## config.mk

```make
export PLATFORM = ihp-sg13g2
export DESIGN_NAME = pipeline_ctrl
export DESIGN_NICKNAME = d
export VERILOG_FILES = /design/src/rtl/pipeline_ctrl.sv
export SDC_FILE = /design/constraint.sdc
export NUM_CORES = 1
export LEC_CHECK = 0
export BUFFER_PORTS_ARGS = -buffer_cell sg13g2_buf_4
export CORE_MARGIN = 30
export CORE_UTILIZATION = 50
export DETAILED_ROUTE_END_ITERATION = 8
export GPL_ROUTABILITY_DRIVEN = 0
export PLACE_DENSITY = 0.84
export SETUP_SLACK_MARGIN = 0.2
export SLEW_MARGIN = 25
export SYNTH_ARGS = -nofsm -noshare
export SYNTH_HDL_FRONTEND = slang
export SYNTH_SLANG_ARGS = --single-unit
```

## constraint.sdc

```tcl
create_clock -name clk -period 3.7 [get_ports clk]
set_input_delay 1.11 -clock clk [delete_from_list [all_inputs] [get_ports clk]]
set_output_delay 1.11 -clock clk [all_outputs]
set_load 0.005 [all_outputs]
```

## src/rtl/pipeline_ctrl.sv

```systemverilog
// Stall/flush sequencer: load-use and branch control in RUN, plus interrupt entry (drain, push PC hi/lo, vector).
// Hazard outputs are combinational from registered state; pushes wait indefinitely on mem_ack.
module pipeline_ctrl #(
  parameter int REG_W        = 3,
  parameter int DRAIN_CYCLES = 3
) (
  input  logic             clk,
  input  logic             reset,
  input  logic [REG_W-1:0] id_rs,
  input  logic [REG_W-1:0] id_rt,
  input  logic             id_uses_rs,
  input  logic             id_uses_rt,
  input  logic             ex_mem_read,
  input  logic [REG_W-1:0] ex_rd,
  input  logic             ex_branch_taken,
  input  logic             int_req,
  input  logic [31:0]      pc_current,
  input  logic             mem_ack,
  output logic             stall_if_id,
  output logic             flush_if_id,
  output logic             flush_id_ex,
  output logic             pc_write,
  output logic [1:0]       pc_sel,
  output logic             mem_push_req,
  output logic [15:0]      mem_push_data,
  output logic             int_ack,
  output logic             busy
);

  typedef enum logic [2:0] {
    RUN     = 3'd0,
    DRAIN   = 3'd1,
    PUSH_HI = 3'd2,
    PUSH_LO = 3'd3,
    VEC     = 3'd4
  } state_t;

  localparam logic [2:0] DRAIN_INIT = 3'(DRAIN_CYCLES - 1);

  state_t      state;
  logic [2:0]  drain_cnt;
  logic [31:0] saved_pc;
  logic        int_pending;
  logic        load_use;
  logic        accept;

  assign load_use = ex_mem_read &
                    ((id_uses_rs & (ex_rd == id_rs)) | (id_uses_rt & (ex_rd == id_rt)));
  assign accept   = (state == RUN) & int_pending & ~ex_branch_taken & ~load_use;

  always_ff @(posedge clk or negedge reset) begin
    if (!reset) begin
      state       <= RUN;
      drain_cnt   <= 3'd0;
      saved_pc    <= 32'd0;
      int_pending <= 1'b0;
    end else begin
      // A request seen on the VEC-entry edge survives the clear, so held levels re-enter.
      int_pending <= int_req | (int_pending & ~((state == PUSH_LO) & mem_ack));
      case (state)
        RUN: begin
          if (accept) begin
            saved_pc  <= pc_current;
            drain_cnt <= DRAIN_INIT;
            state     <= DRAIN;
          end
        end
        DRAIN: begin
          if (drain_cnt == 3'd0) state <= PUSH_HI;
          else                   drain_cnt <= drain_cnt - 3'd1;
        end
        PUSH_HI: if (mem_ack) state <= PUSH_LO;
        PUSH_LO: if (mem_ack) state <= VEC;
        VEC:     state <= RUN;
        default: state <= RUN;
      endcase
    end
  end

  always_comb begin
    stall_if_id   = 1'b0;
    flush_if_id   = 1'b0;
    flush_id_ex   = 1'b0;
    pc_write      = 1'b1;
    pc_sel        = 2'd0;
    mem_push_req  = 1'b0;
    mem_push_data = 16'd0;
    int_ack       = 1'b0;
    busy          = 1'b0;
    // Outputs are forced to their idle values while reset is held, regardless of inputs.
    if (reset) begin
      case (state)
        RUN: begin
          if (ex_branch_taken) begin
            flush_if_id = 1'b1;
            flush_id_ex = 1'b1;
            pc_sel      = 2'd1;
          end else if (load_use) begin
            stall_if_id = 1'b1;
            pc_write    = 1'b0;
            flush_id_ex = 1'b1;
          end
        end
        DRAIN: begin
          busy        = 1'b1;
          pc_write    = 1'b0;
          flush_if_id = 1'b1;
          flush_id_ex = 1'b1;
        end
        PUSH_HI, PUSH_LO: begin
          busy          = 1'b1;
          pc_write      = 1'b0;
          flush_if_id   = 1'b1;
          mem_push_req  = 1'b1;
          mem_push_data = (state == PUSH_HI) ? saved_pc[31:16] : saved_pc[15:0];
        end
        VEC: begin
          busy        = 1'b1;
          flush_if_id = 1'b1;
          pc_sel      = 2'd2;
          int_ack     = 1'b1;
        end
        default: ;
      endcase
    end
  end

endmodule

```

==> flow_results.org, run 1 <==
** STA
- Number of pins exceeding their max-slew limit in the final report :: 0
- Summed over all failing endpoints, the final setup total negative slack is 0 ps.
- Final clock skew :: 4.47 ps
- In this run the tightest slew margin relative to its limit is between 80% and 90%.
- Setup Viol. Count Final :: 0
- The max-fanout violation count is 0.
- For the pin with the worst max-slew slack, the measured transition is roughly 330 ps.
- Share of the clock period used by the worst path after layout :: 85.3%
- Maximum operating frequency :: 317 MHz
- Setup repair after global routing left no endpoint under its margin.
- Period minus WS final :: roughly 3200 ps
- The final hold violation count was 0.

** Global routing
- Vias in the first global route :: 1753
- Entering global routing, the biggest net connects 9 pins.
- Number of antenna violations at the first check in global routing :: 0
- GRT Residual Overflow :: 0
- Aggregate global-route resource usage :: under 10%
- First-pass GRT wire length :: 12.2 mm

** Die
- The die covers 0.0211 mm^2.
- Core area :: 0.00707 mm^2
- The design received a total of 0 well taps at floorplan.
- Initial core utilization :: 51.5%
- Number of cell rows :: 22
- Die boundary width :: ~150 um
- Die span in y :: 145 um
- During I/O placement, the number of pins put on the boundary was between 70 and 80.

** Clock tree
- Setup fix buffers added after clock tree synthesis :: 0
- Hold repair after CTS inserted 0 buffers.
- Skew-Pair Late Insertion Delay :: 220 ps
- Number of buffers created by CTS :: 9
- Counting every sink on the clock net gives 39.
- The H-tree generated during clock tree synthesis spans 3 levels.
- TritonCTS built the clock tree.
- The cell sitting at the root of the clock tree is a buf_4.
- Post-CTS resize count :: 0
- The clock passes through at most 2 buffers.
- Clock-pin slew was measured on the worst setup and hold paths at 40 ps.

** Power
- For this design the ratio of total power to cell area is 327 mW/mm^2.
- Portion of total power attributed to the clock network :: 11.3%
- Switching share of power :: 23.4%
- Internal power summed over all cells :: 1210 uW
- Power dissipated by switching net loads :: between 300 and 400 uW
- Per report_power, the sequential group accounts for between 50 and 60% of the total.
- Worst-case vdd ir drop :: 3490 uV
- Leakage power :: 0.177 uW
- Share of total power in combinational logic :: a little under a third

** Setup path
- Largest delay contributor family on the critical path :: buffers and inverters
- For the worst setup path, the data required time is 2590 ps.
- The setup check on the worst reg-to-reg path leaves a slack of 2040 ps.
- By startpoint and endpoint, the worst setup path is classified as in -> out.
- Cell type of the slowest stage on the worst timing path :: nand2_1
- Data arrival time of the critical path :: between 2000 and 2500 ps
- By instance count, the cell type seen most on the critical path is buf_4.
- Along the worst path, the maximum fanout reaches 8.
- Chain of cells forming the critical path :: buf_4 > nor2b_1 > nand2_1 > buf_1 > a221oi_1 > buf_4
- Kind of launch point of the worst setup path :: input port
- The largest single stage delay on the critical path is 210 ps.
- Category of the worst setup path capture point :: output port
- Buffers and inverters on the worst path :: 3

** Routing
- The first routing iteration left between 40 and 50 violations.
- Across all layers, the routed design uses 1601 vias.
- Once detail routing completed, the nets flagged for antenna violations numbered 0.
- Detailed-routing iteration count for the pre-antenna-repair pass :: 4
- After detailed routing, the number of remaining DRC violations is 0.
- Vias per cell :: between 5 and 6
- Average wire per standard cell :: 29.3 um
- Total wire length :: around 8.3 mm

** Min path
- In this run the worst hold path is classified as reg -> reg.

** Placed design
- Number of port buffers :: 73
- Placed inst area :: about 0.0047 mm^2
- Post-DP HPWL :: 7.17 mm

** Logic synthesis
- Synthesized Nets :: 240
- Warning count from the yosys run :: 1
- Synthesis instantiated 25 different standard cells from the library.
- After synthesis the netlist holds a flip-flop and latch count of 39.
- For this run, the register share of the synthesized area comes to between 50 and 60%.
- Cell area after synthesis :: 0.00364 mm^2
- Synthesized instance count :: 191
- In this run the mean area of a mapped cell was 19.1 um^2.

** Final layout
- In the layout the commonest cells are buf_4 (82), inv_1 (41), dfrbpq_1 (39).
- Share of cells above drive strength 1 :: 30.5%
- Area growth from synthesis to final layout :: 32.4%
- The finished cells cover 0.00482 mm^2.
- Number of nets in the final layout :: approximately 330
- Ant. Diodes :: 0
- Most frequent standard cell in the layout excluding fill and tap cells :: buf_4

** Flow run
- Maximum Capacitance Violations :: 0

** Run status
- Status :: complete, no violations
-- stage by stage --
stage / utilization [%] / std cells / hold slack [ps] / total power [uW] / setup slack, ps
6_report: 68.2 / 282 / 275 / 1580 / 545
3_5_place_dp: 66.3 / 272 / 265 / 1410 / 547
2_1_floorplan: - / 191 / 250 / 1240 / 880
5_1_grt: 68.2 / 282 / 286 / 1670 / 461
3_3_place_gp: 66.3 / 272 / 261 / 1400 / 603
4_1_cts: 68.2 / 282 / 276 / 1590 / 544
-- worst reg2reg max path, delay by kind of cell (launching register included) --
kind,cells,stage delay [ps]
flip-flops,1,190
AND/OR/NAND/NOR,3,620
multiplexers,1,170
buffers and inverters,3,570
-- cell type report --
type | count | area, um^2
flip-flops and latches | 39 | 1910
fillers | 341 | 2240
clock buffers | 9 | 131
clock inverters | 1 | 5.44
multi-input cells | 101 | 1360
inverters | 40 | 218
repair buffers | 92 | 1200
-- power groups by stage --
stage	logic [uW]	clock network, uW	registers [uW]
after floorplan	353	0	889
after global placement	482	0	915
after detailed placement	494	0	918
after CTS	496	182	913
after global routing	542	198	926
final	490	178	910
-- layer usage --
metal	vias up	global-route usage, %	wire length [um]
Metal1	861	-	-
Metal2	699	14.3	4690
Metal3	41	7.58	3170
Metal4	0	0.590	402
Metal5	-	0	0
-- logic make-up (layout without fill, tap and decap cells) --
kind of cell / count (synthesis) / in the layout / share of synthesized area [%]
buffers and inverters: 51 / 142 / 10.2
DFF: 39 / 39 / 52.5
AOI/OAI and AO/OA: 28 / 28 / 9.76
muxes: 33 / 33 / 16.5
xor gates and xnor gates: 7 / 7 / 2.79
and+or+nand+nor: 33 / 33 / 8.22
-- sequential cells by signal, summed over array words and instances, names as in the netlist --
register	count
int_pending	1
saved_pc	32
state	3
drain_cnt	3
-- synthesized netlist by cell type --
library cell | number | share of area [%]
buf_2 | 1 | 0.25
a22oi_1 | 2 | 0.60
buf_1 | 5 | 1.0
a221oi_1 | 18 | 7.2
nor2_1 | 7 | 1.4
buf_8 | 4 | 2.6
and3_1 | 2 | 0.70
a21oi_1 | 2 | 0.50
buf_4 | 1 | 0.40
and2_1 | 2 | 0.50
nand2_1 | 7 | 1.4
mux2_2 | 2 | 1.1
mux2_1 | 31 | 15
nor2b_1 | 4 | 1.0
nor4_1 | 2 | 0.60
nand3_1 | 1 | 0.25
xnor2_1 | 7 | 2.8
nand2_2 | 1 | 0.30
nand2b_1 | 1 | 0.25
inv_1 | 40 | 6.0
o21ai_1 | 6 | 1.5
dfrbpq_1 | 39 | 52
and4_1 | 1 | 0.40
nor3_1 | 4 | 1.0
and4_2 | 1 | 0.45
-- final timing paths --
path                               from                to  depth (start not counted)
setup / recovery                  reset  mem_push_data[3]                          6
hold / removal             drain_cnt[2]      drain_cnt[2]                          2
setup reg to reg               state[2]      saved_pc[20]                          7
hold reg to reg            drain_cnt[2]      drain_cnt[2]                          2
max in group asynchronous         reset       saved_pc[7]                          4
min in group asynchronous         reset      saved_pc[14]                          2
Note: power is estimated with default switching activity, not from simulation.
==> inputs of run 2 (changes only) <==
Settings changed: CORE_UTILIZATION 50 to 46, PLACE_DENSITY 0.84 to 0.81.
Clock period 3.7 ns to 2.69 ns, I/O delays scaled along.
==> flow_results.org, run 2 (synthesized netlist as in run 1, its figures left out) <==
** Clock tree
- The sink count of the clock tree came to 39 (unchanged).
- Clock tree root driver cell :: buf_4
- H-Tree Level Count :: 3 (unchanged)
- The number of buffers inserted during clock tree synthesis came to 9 (unchanged).
- The clock transition at the register clock pins on the worst setup and hold paths after CTS is 40 ps (about the same).
- Clock tree from TritonCTS :: done
- The latest clock arrival within the worst-skew pair is 220 ps (about the same).
- Buffer levels on the longest clock path :: 2 (unchanged)

** Run status
- The run finished with clean final reports.

** STA
- The maximum clock skew at final layout was 3.13 ps (-1.33 ps).
- The setup TNS after final layout is 0 ps (unchanged).
- Share of the clock period used by the worst path after layout :: a little under 90%
- The number of setup violations in the final report was 0 (unchanged).
- Worst-case hold slack :: 278 ps (+3.18 ps)
- The count of pins over their slew limit came to 0 (unchanged).
- The smallest setup slack after layout was 281 ps (-263 ps).
- The measured slew at the worst slew-check pin came to 271 ps (-63.2 ps).
- The worst max-slew margin expressed relative to the limit is 89.2% (+2.5 points).
- The final hold violation count was 0 (unchanged).
- The smallest clock period supported by the final layout is computed as 2410 ps.
- Number of max-fanout violations in the final report :: 0 (unchanged)
- Based on the critical path, the design can be clocked at up to 415 MHz.
- Unrepaired setup endpoints after global routing :: no

** Final layout
- The post-route non-filler standard cell count was 284 (+0.71%).
- Leading registers by flop count :: saved_pc: 32 flops, drain_cnt: 3 flops, state: 3 flops
- The fraction of final layout cells with drive strength greater than 1 is 30.6% (+0.14 points).
- The sequential cell area was 0.00191 mm^2 (unchanged).
- The number of flip-flops under the largest register name is 32 (unchanged).
- Ant. Diodes :: 0 (unchanged)
- Relative to the synthesized area, the layout overhead comes to 32.8%.
- The number of nets in the final layout was 334 (+0.60%).
- The top cell types in the final layout, fill and taps aside, are buf_4 (82), inv_1 (41), dfrbpq_1 (39).
- Counting flops per register, the top entry is saved_pc.
- The final core utilization was 63.0% (-5.2 points).
- The count of fill cells added during filler insertion was 397 (+16%).
- The library cell used most frequently in the layout, excluding fill and tap cells, is buf_4.
- The multi-input gate area in the final layout came to 0.00136 mm^2 (unchanged).

** Setup path
- Traced cell by cell, the critical path runs through buf_4 > nor2b_1 > nand2_1 > buf_1 > a221oi_1 > buf_4.
- Cell type of the slowest stage on the worst timing path :: buf_1
- Largest delay contributor family on the critical path :: buffers and inverters
- The combined buffer and inverter count along the critical path came to 3 (unchanged).
- STA classifies the critical path endpoint as an output port.
- Kind of launch point of the worst setup path :: input port
- Longest individual stage delay on the worst path :: 170 ps (-40 ps)
- Most frequent cell on the critical path :: buf_4
- Highest net fanout along the worst path :: 8 (unchanged)
- The critical path arrival came to 1600 ps (-450 ps).
- Endpoint required time on the critical path :: 1880 ps (-710 ps)
- Critical path class :: in -> out

** Routing
- DRT Metal2 WL :: 4.79 mm (+2.1%)
- The number of DRC violations after detailed-routing iteration 0 was 77 (+64%).
- Total Metal3 wirelength after detailed routing :: 3.42 mm (+7.8%)
- The remaining antenna violation count after routing was 0 (unchanged).
- The number of vias after detailed routing was 1559 (-2.6%).
- Detailed-routing iteration count for the pre-antenna-repair pass :: 4 (unchanged)
- The routed wire length on Metal4 was 61 um (-85%).
- Vias per cell :: 5.49 (-3.3%)
- Total wire length :: 8.27 mm (about the same)
- The number of remaining DRC errors is 0 (unchanged).
- Average wire per standard cell :: 29.1 um (-0.63%)

** Global routing
- The global routing usage on Metal3 was 7.55% (-0.037 points).
- Vias in the first global route :: 1691 (-3.5%)
- The Metal4 layer usage reported by global route is 0% (-0.59 points).
- Metal2 capacity usage during global routing :: 13.7% (-0.57 points)
- Number of antenna violations at the first check in global routing :: 0 (unchanged)
- The sum of overflow across all layers after global routing was 0 (unchanged).
- First-pass GRT wire length :: 12.1 mm (-1.1%)
- The total routing resource utilization after global routing came to 5.14% (-0.26 points).
- The maximum number of pins on one net before global-route repair was 9 (unchanged).
- Most heavily used metal layer in global routing :: Metal2

** Power
- The leakage power was 0.213 uW (+20%).
- Pwr Density :: 449 mW/mm^2 (+37%)
- Worst-case vdd ir drop :: 3010 uV (-14%)

** Die
- The floorplan die height came to 149 um (+2.5%).
- The number of core rows is 23 (+4.5%).
- Core area :: 0.00768 mm^2 (+8.7%)
- The area of the die came to 0.0222 mm^2 (+5.1%).
- Total I/O pin count :: 74 (unchanged)
- The well tap count is 0 (unchanged).
- Die boundary width :: 149 um (+2.5%)
- The initial standard-cell utilization of the core is 47.4% (-4.1 points).

** Placed design
- Placed Cells :: 273 (+0.37%)
- The worst setup timing slack at the placement stage came to 241 ps (-306 ps).
- The total of buffers placed on input and output ports is 73 (unchanged).
- The detailed-placement wirelength estimate was 7.00 mm (-2.4%).

** Min path
- Type of the tightest min-delay check :: reg -> reg

** Flow run
- Maximum Capacitance Violations :: 0 (unchanged)
## run 2: changes by cell type in the layout (fill, tap and decap cells not counted), sizes merged
cell  delta
buf      +2
## run 2: final cells by class
class / count / area share (%)
Clock buffer: 9 / 2.70
Clock inverter: 1 / 0.113
Inverter: 40 / 4.50
Multi-Input combinational cell: 101 / 28.1
Sequential cell: 39 / 39.5
Timing Repair Buffer: 94 / 25.1
## run 2: final timing paths
| path | startpoint | slack, ps | end | depth (start not counted) |
|---|---|---|---|---|
| setup / recovery | reset | 280 | mem_push_data[1] | 6 |
| hold / removal | drain_cnt[2] | 280 | drain_cnt[2] | 2 |
| setup reg to reg | state[0] | 1220 | saved_pc[7] | 6 |
| hold reg to reg | drain_cnt[2] | 280 | drain_cnt[2] | 2 |
| max in group asynchronous | reset | 1240 | saved_pc[3] | 4 |
| min in group asynchronous | reset | 790 | state[2] | 1 |
## run 2: metal layers
layer / up-vias / share of wire [%]
Metal1: 869 / -
Metal2: 684 / 58
Metal3: 6 / 41
Metal4: 0 / 0.74
Metal5: - / 0
## run 2: tightest hold or removal path, stage by stage (launching register included)
cell and delay (ps):
dfrbpq_1 180, inv_1 30, a221oi_1 30
## run 2: through the flow
stage / instance area (um^2) / power (uW)
after detailed placement: 4690 / 1950
after global placement: 4690 / 1920
after floorplan: 3640 / 1710
after global routing: 4840 / 2290
after CTS: 4830 / 2190
final: 4840 / 2170
## run 2: what timing repair did
item / 4_1_cts / 5_1_grt
endpoints found under the setup margin: 0 / 5
gates resized for setup: 0 / 1
setup buffers: 0 / 1
hold buffers: 0 / 0
## run 2: power by group
part	internal (uW)	switching, uW	total, uW
sequential	1160	90.3	1250
clock	123	118	241
combinational	385	298	683
==> inputs of run 3 (changes only) <==
Settings changed: PLACE_DENSITY 0.81 to 0.74.
==> flow_results.org, run 3 (synthesized netlist as in run 1, its figures left out) <==
** Run status
- Status :: complete, no violations

** STA
- Final Hold Violating Endpoints :: 0 (unchanged)
- Final clock skew :: 3.75 ps (+0.618 ps)
- The max-fanout violation count is 0 (unchanged).
- The ratio of final minimum period to clock period was 88.5% (-1.1 points).
- Unrepaired setup endpoints after global routing :: no
- Tightest slew margin relative to the limit :: 88.5% (-0.73 points)
- The count of pins over their slew limit was 0 (unchanged).
- Actual transition at the worst max-transition pin :: 289 ps (+18.3 ps)
- Period minus WS final :: 2380 ps (-28.8 ps)
- Maximum operating frequency :: 420 MHz (+1.2%)
- Summed negative setup slack over all endpoints :: 0 ps (unchanged)
- Worst-case hold slack :: 279 ps (+1.48 ps)
- Setup Viol. Count Final :: 0 (unchanged)
- Min setup slack post-route :: 310 ps (+28.8 ps)

** Clock tree
- Clk slew on worst S/H paths :: 40 ps (about the same)
- TritonCTS built the clock tree.
- The cell sitting at the root of the clock tree is a buf_4.
- The count of H-tree levels built during CTS came to 3 (unchanged).
- Skew-Pair Late Insertion Delay :: 230 ps (about the same)
- Buffer levels on the longest clock path :: 2 (unchanged)
- The sink count of the clock tree is 39 (unchanged).
- The number of buffers inserted during clock tree synthesis is 9 (unchanged).

** Power
- Share of total power in combinational logic :: 31.1% (-0.4 points)
- Pwr Density :: 446 mW/mm^2 (-0.52%)
- The leakage power came to 0.209 uW (-2.0%).
- Worst-case vdd ir drop :: 4010 uV (+33%)
- The relative contribution of sequential cells to total power came to 57.6% (+0.2 points).
- Internal power summed over all cells :: 1670 uW (+0.20%)
- Portion of total power attributed to the clock network :: 11.3% (+0.2 points)
- Switching share of power :: 23.1% (-0.18 points)
- Power dissipated by switching net loads :: 501 uW (-0.80%)

** Die
- The floorplan die height came to 149 um (unchanged).
- The top-level port count is 74 (unchanged).
- The floorplan die width is 149 um (unchanged).
- The number of core rows came to 23 (unchanged).
- The initial standard-cell utilization of the core was 47.4% (unchanged).
- Tapcell Cnt :: 0 (unchanged)
- The area of the die was 0.0222 mm^2 (unchanged).
- The core area is 0.00768 mm^2 (unchanged).

** Placed design
- The detailed-placement wirelength estimate was 7.01 mm (+0.16%).
- The placed standard-cell area came to 0.00470 mm^2 (+0.27%).
- The total of buffers placed on input and output ports is 73 (unchanged).
- The number of cells after detailed placement was 274 (+0.37%).
- The worst setup timing slack at the placement stage is 242 ps (+0.938 ps).

** Routing
- Average wire per standard cell :: 28.9 um (-0.63%)
- The number of DRC violations after detailed-routing iteration 0 was 58 (-25%).
- The detailed-routing iteration count for the pre-antenna-repair pass was 4 (unchanged).
- The remaining antenna violation count after routing came to 0 (unchanged).
- Routed vias :: 1586 (+1.7%)
- The number of vias per cell is 5.55 (+1.0%).
- The number of remaining DRC errors came to 0 (unchanged).
- Total wire length :: 8.28 mm (about the same)

** Global routing
- GRT Residual Overflow :: 0 (unchanged)
- First-pass GRT wire length :: 12.3 mm (+1.4%)
- The total routing resource utilization after global routing was 5.20% (+0.063 points).
- Number of antenna violations at the first check in global routing :: 0 (unchanged)
- The number of global-route vias before repair is 1769 (+4.6%).
- The maximum number of pins on one net before global-route repair is 9 (unchanged).

** Final layout
- The library cells used most frequently in the layout, excluding fill and tap cells, are buf_4 (82), inv_1 (41), dfrbpq_1 (39).
- Largest register FFs :: 32 (unchanged)
- The count of fill cells added during filler insertion is 417 (+5.0%).
- Final cell area excluding filler cells :: 0.00486 mm^2 (+0.49%)
- Share of cells above drive strength 1 :: 31.8% (+1.2 points)
- Leading registers by flop count :: saved_pc: 32 flops, drain_cnt: 3 flops, state: 3 flops
- Ant. Diodes :: 0 (unchanged)
- Number of nets in the final layout :: 336 (+0.60%)
- The area growth from synthesis to layout is 33.5%.
- More flip-flops sit in one register than any other, and that register is saved_pc.
- The post-route non-filler standard cell count came to 286 (+0.70%).
- Most frequent standard cell in the layout excluding fill and tap cells :: buf_4

** Setup path
- The critical path in this run is classified as in -> out.
- Category of the worst setup path capture point :: output port
- The worst setup path is launched from an input port.
- Data arrival time of the critical path :: 1570 ps (-30 ps)
- The highest net fanout along the worst path is 5 (-3).
- Endpoint required time on the critical path :: 1880 ps (about the same)

** Min path
- The path class of the tightest hold or removal check is reg -> reg.

** Flow run
- The number of violations of the max-capacitance limit was 0 (unchanged).
run 3: cell types whose count changed in the layout (fill, tap and decap cells not counted):
| cell | change |
|---|---|
| buf_2 | +3 |
| nand2_1 | -1 |
| buf_1 | -1 |
| nand2_2 | +1 |
run 3: final cells by class:
class                      count  area, um^2  share of cell area (%)
clock buffer                   9         131                    2.69
clock inverter                 1        5.44                   0.112
inverter                      40         218                    4.48
multi-input combinational    101        1360                    28.0
sequential                    39        1910                    39.3
timing repair buffer          96        1230                    25.4
run 3: routing by layer:
metal | vias up | share of wire, % | global-route usage (%) | wire length (um)
Metal1 | 871 | - | - | -
Metal2 | 703 | 59 | 14.4 | 4920
Metal3 | 12 | 40 | 7.26 | 3280
Metal4 | 0 | 0.86 | 0 | 71
Metal5 | - | 0 | 0 | 0
run 3: power groups by stage:
stage | clock network, uW | logic [uW] | registers, uW
finish | 245 | 675 | 1250
global route | 275 | 753 | 1270
CTS | 252 | 686 | 1260
detailed placement | 0 | 682 | 1260
global placement | 0 | 669 | 1260
floorplan | 0 | 486 | 1220
run 3: worst paths after layout:
| path | endpoint | slack, ps | start | cells past startpoint |
|---|---|---|---|---|
| max | pc_write | 310 | ex_rd[0] | 7 |
| min | drain_cnt[2] | 280 | drain_cnt[2] | 2 |
| max reg2reg | saved_pc[21] | 1110 | state[0] | 7 |
| min reg2reg | drain_cnt[2] | 280 | drain_cnt[2] | 2 |
| max in group asynchronous | saved_pc[5] | 1170 | reset | 5 |
| min in group asynchronous | int_pending | 770 | reset | 1 |
run 3: worst max-delay path, stage by stage:
cell	delay, ps
buf_4	70
xnor2_1	80
and4_2	200
o21ai_1	140
o21ai_1	120
nand2_1	70
buf_4	80
run 3: through the flow:
stage / power [uW] / utilization (%)
floorplan: 1710 / -
global placement: 1930 / 61.3
detailed placement: 1950 / 61.3
CTS: 2190 / 63.0
global route: 2300 / 63.3
finish: 2170 / 63.3
run 3: what timing repair did:
item                       CTS  global route
gates resized for setup      0             2
hold buffers                 0             0
setup endpoints to repair    0             9
hold endpoints to repair     0             0
setup buffers                0             2
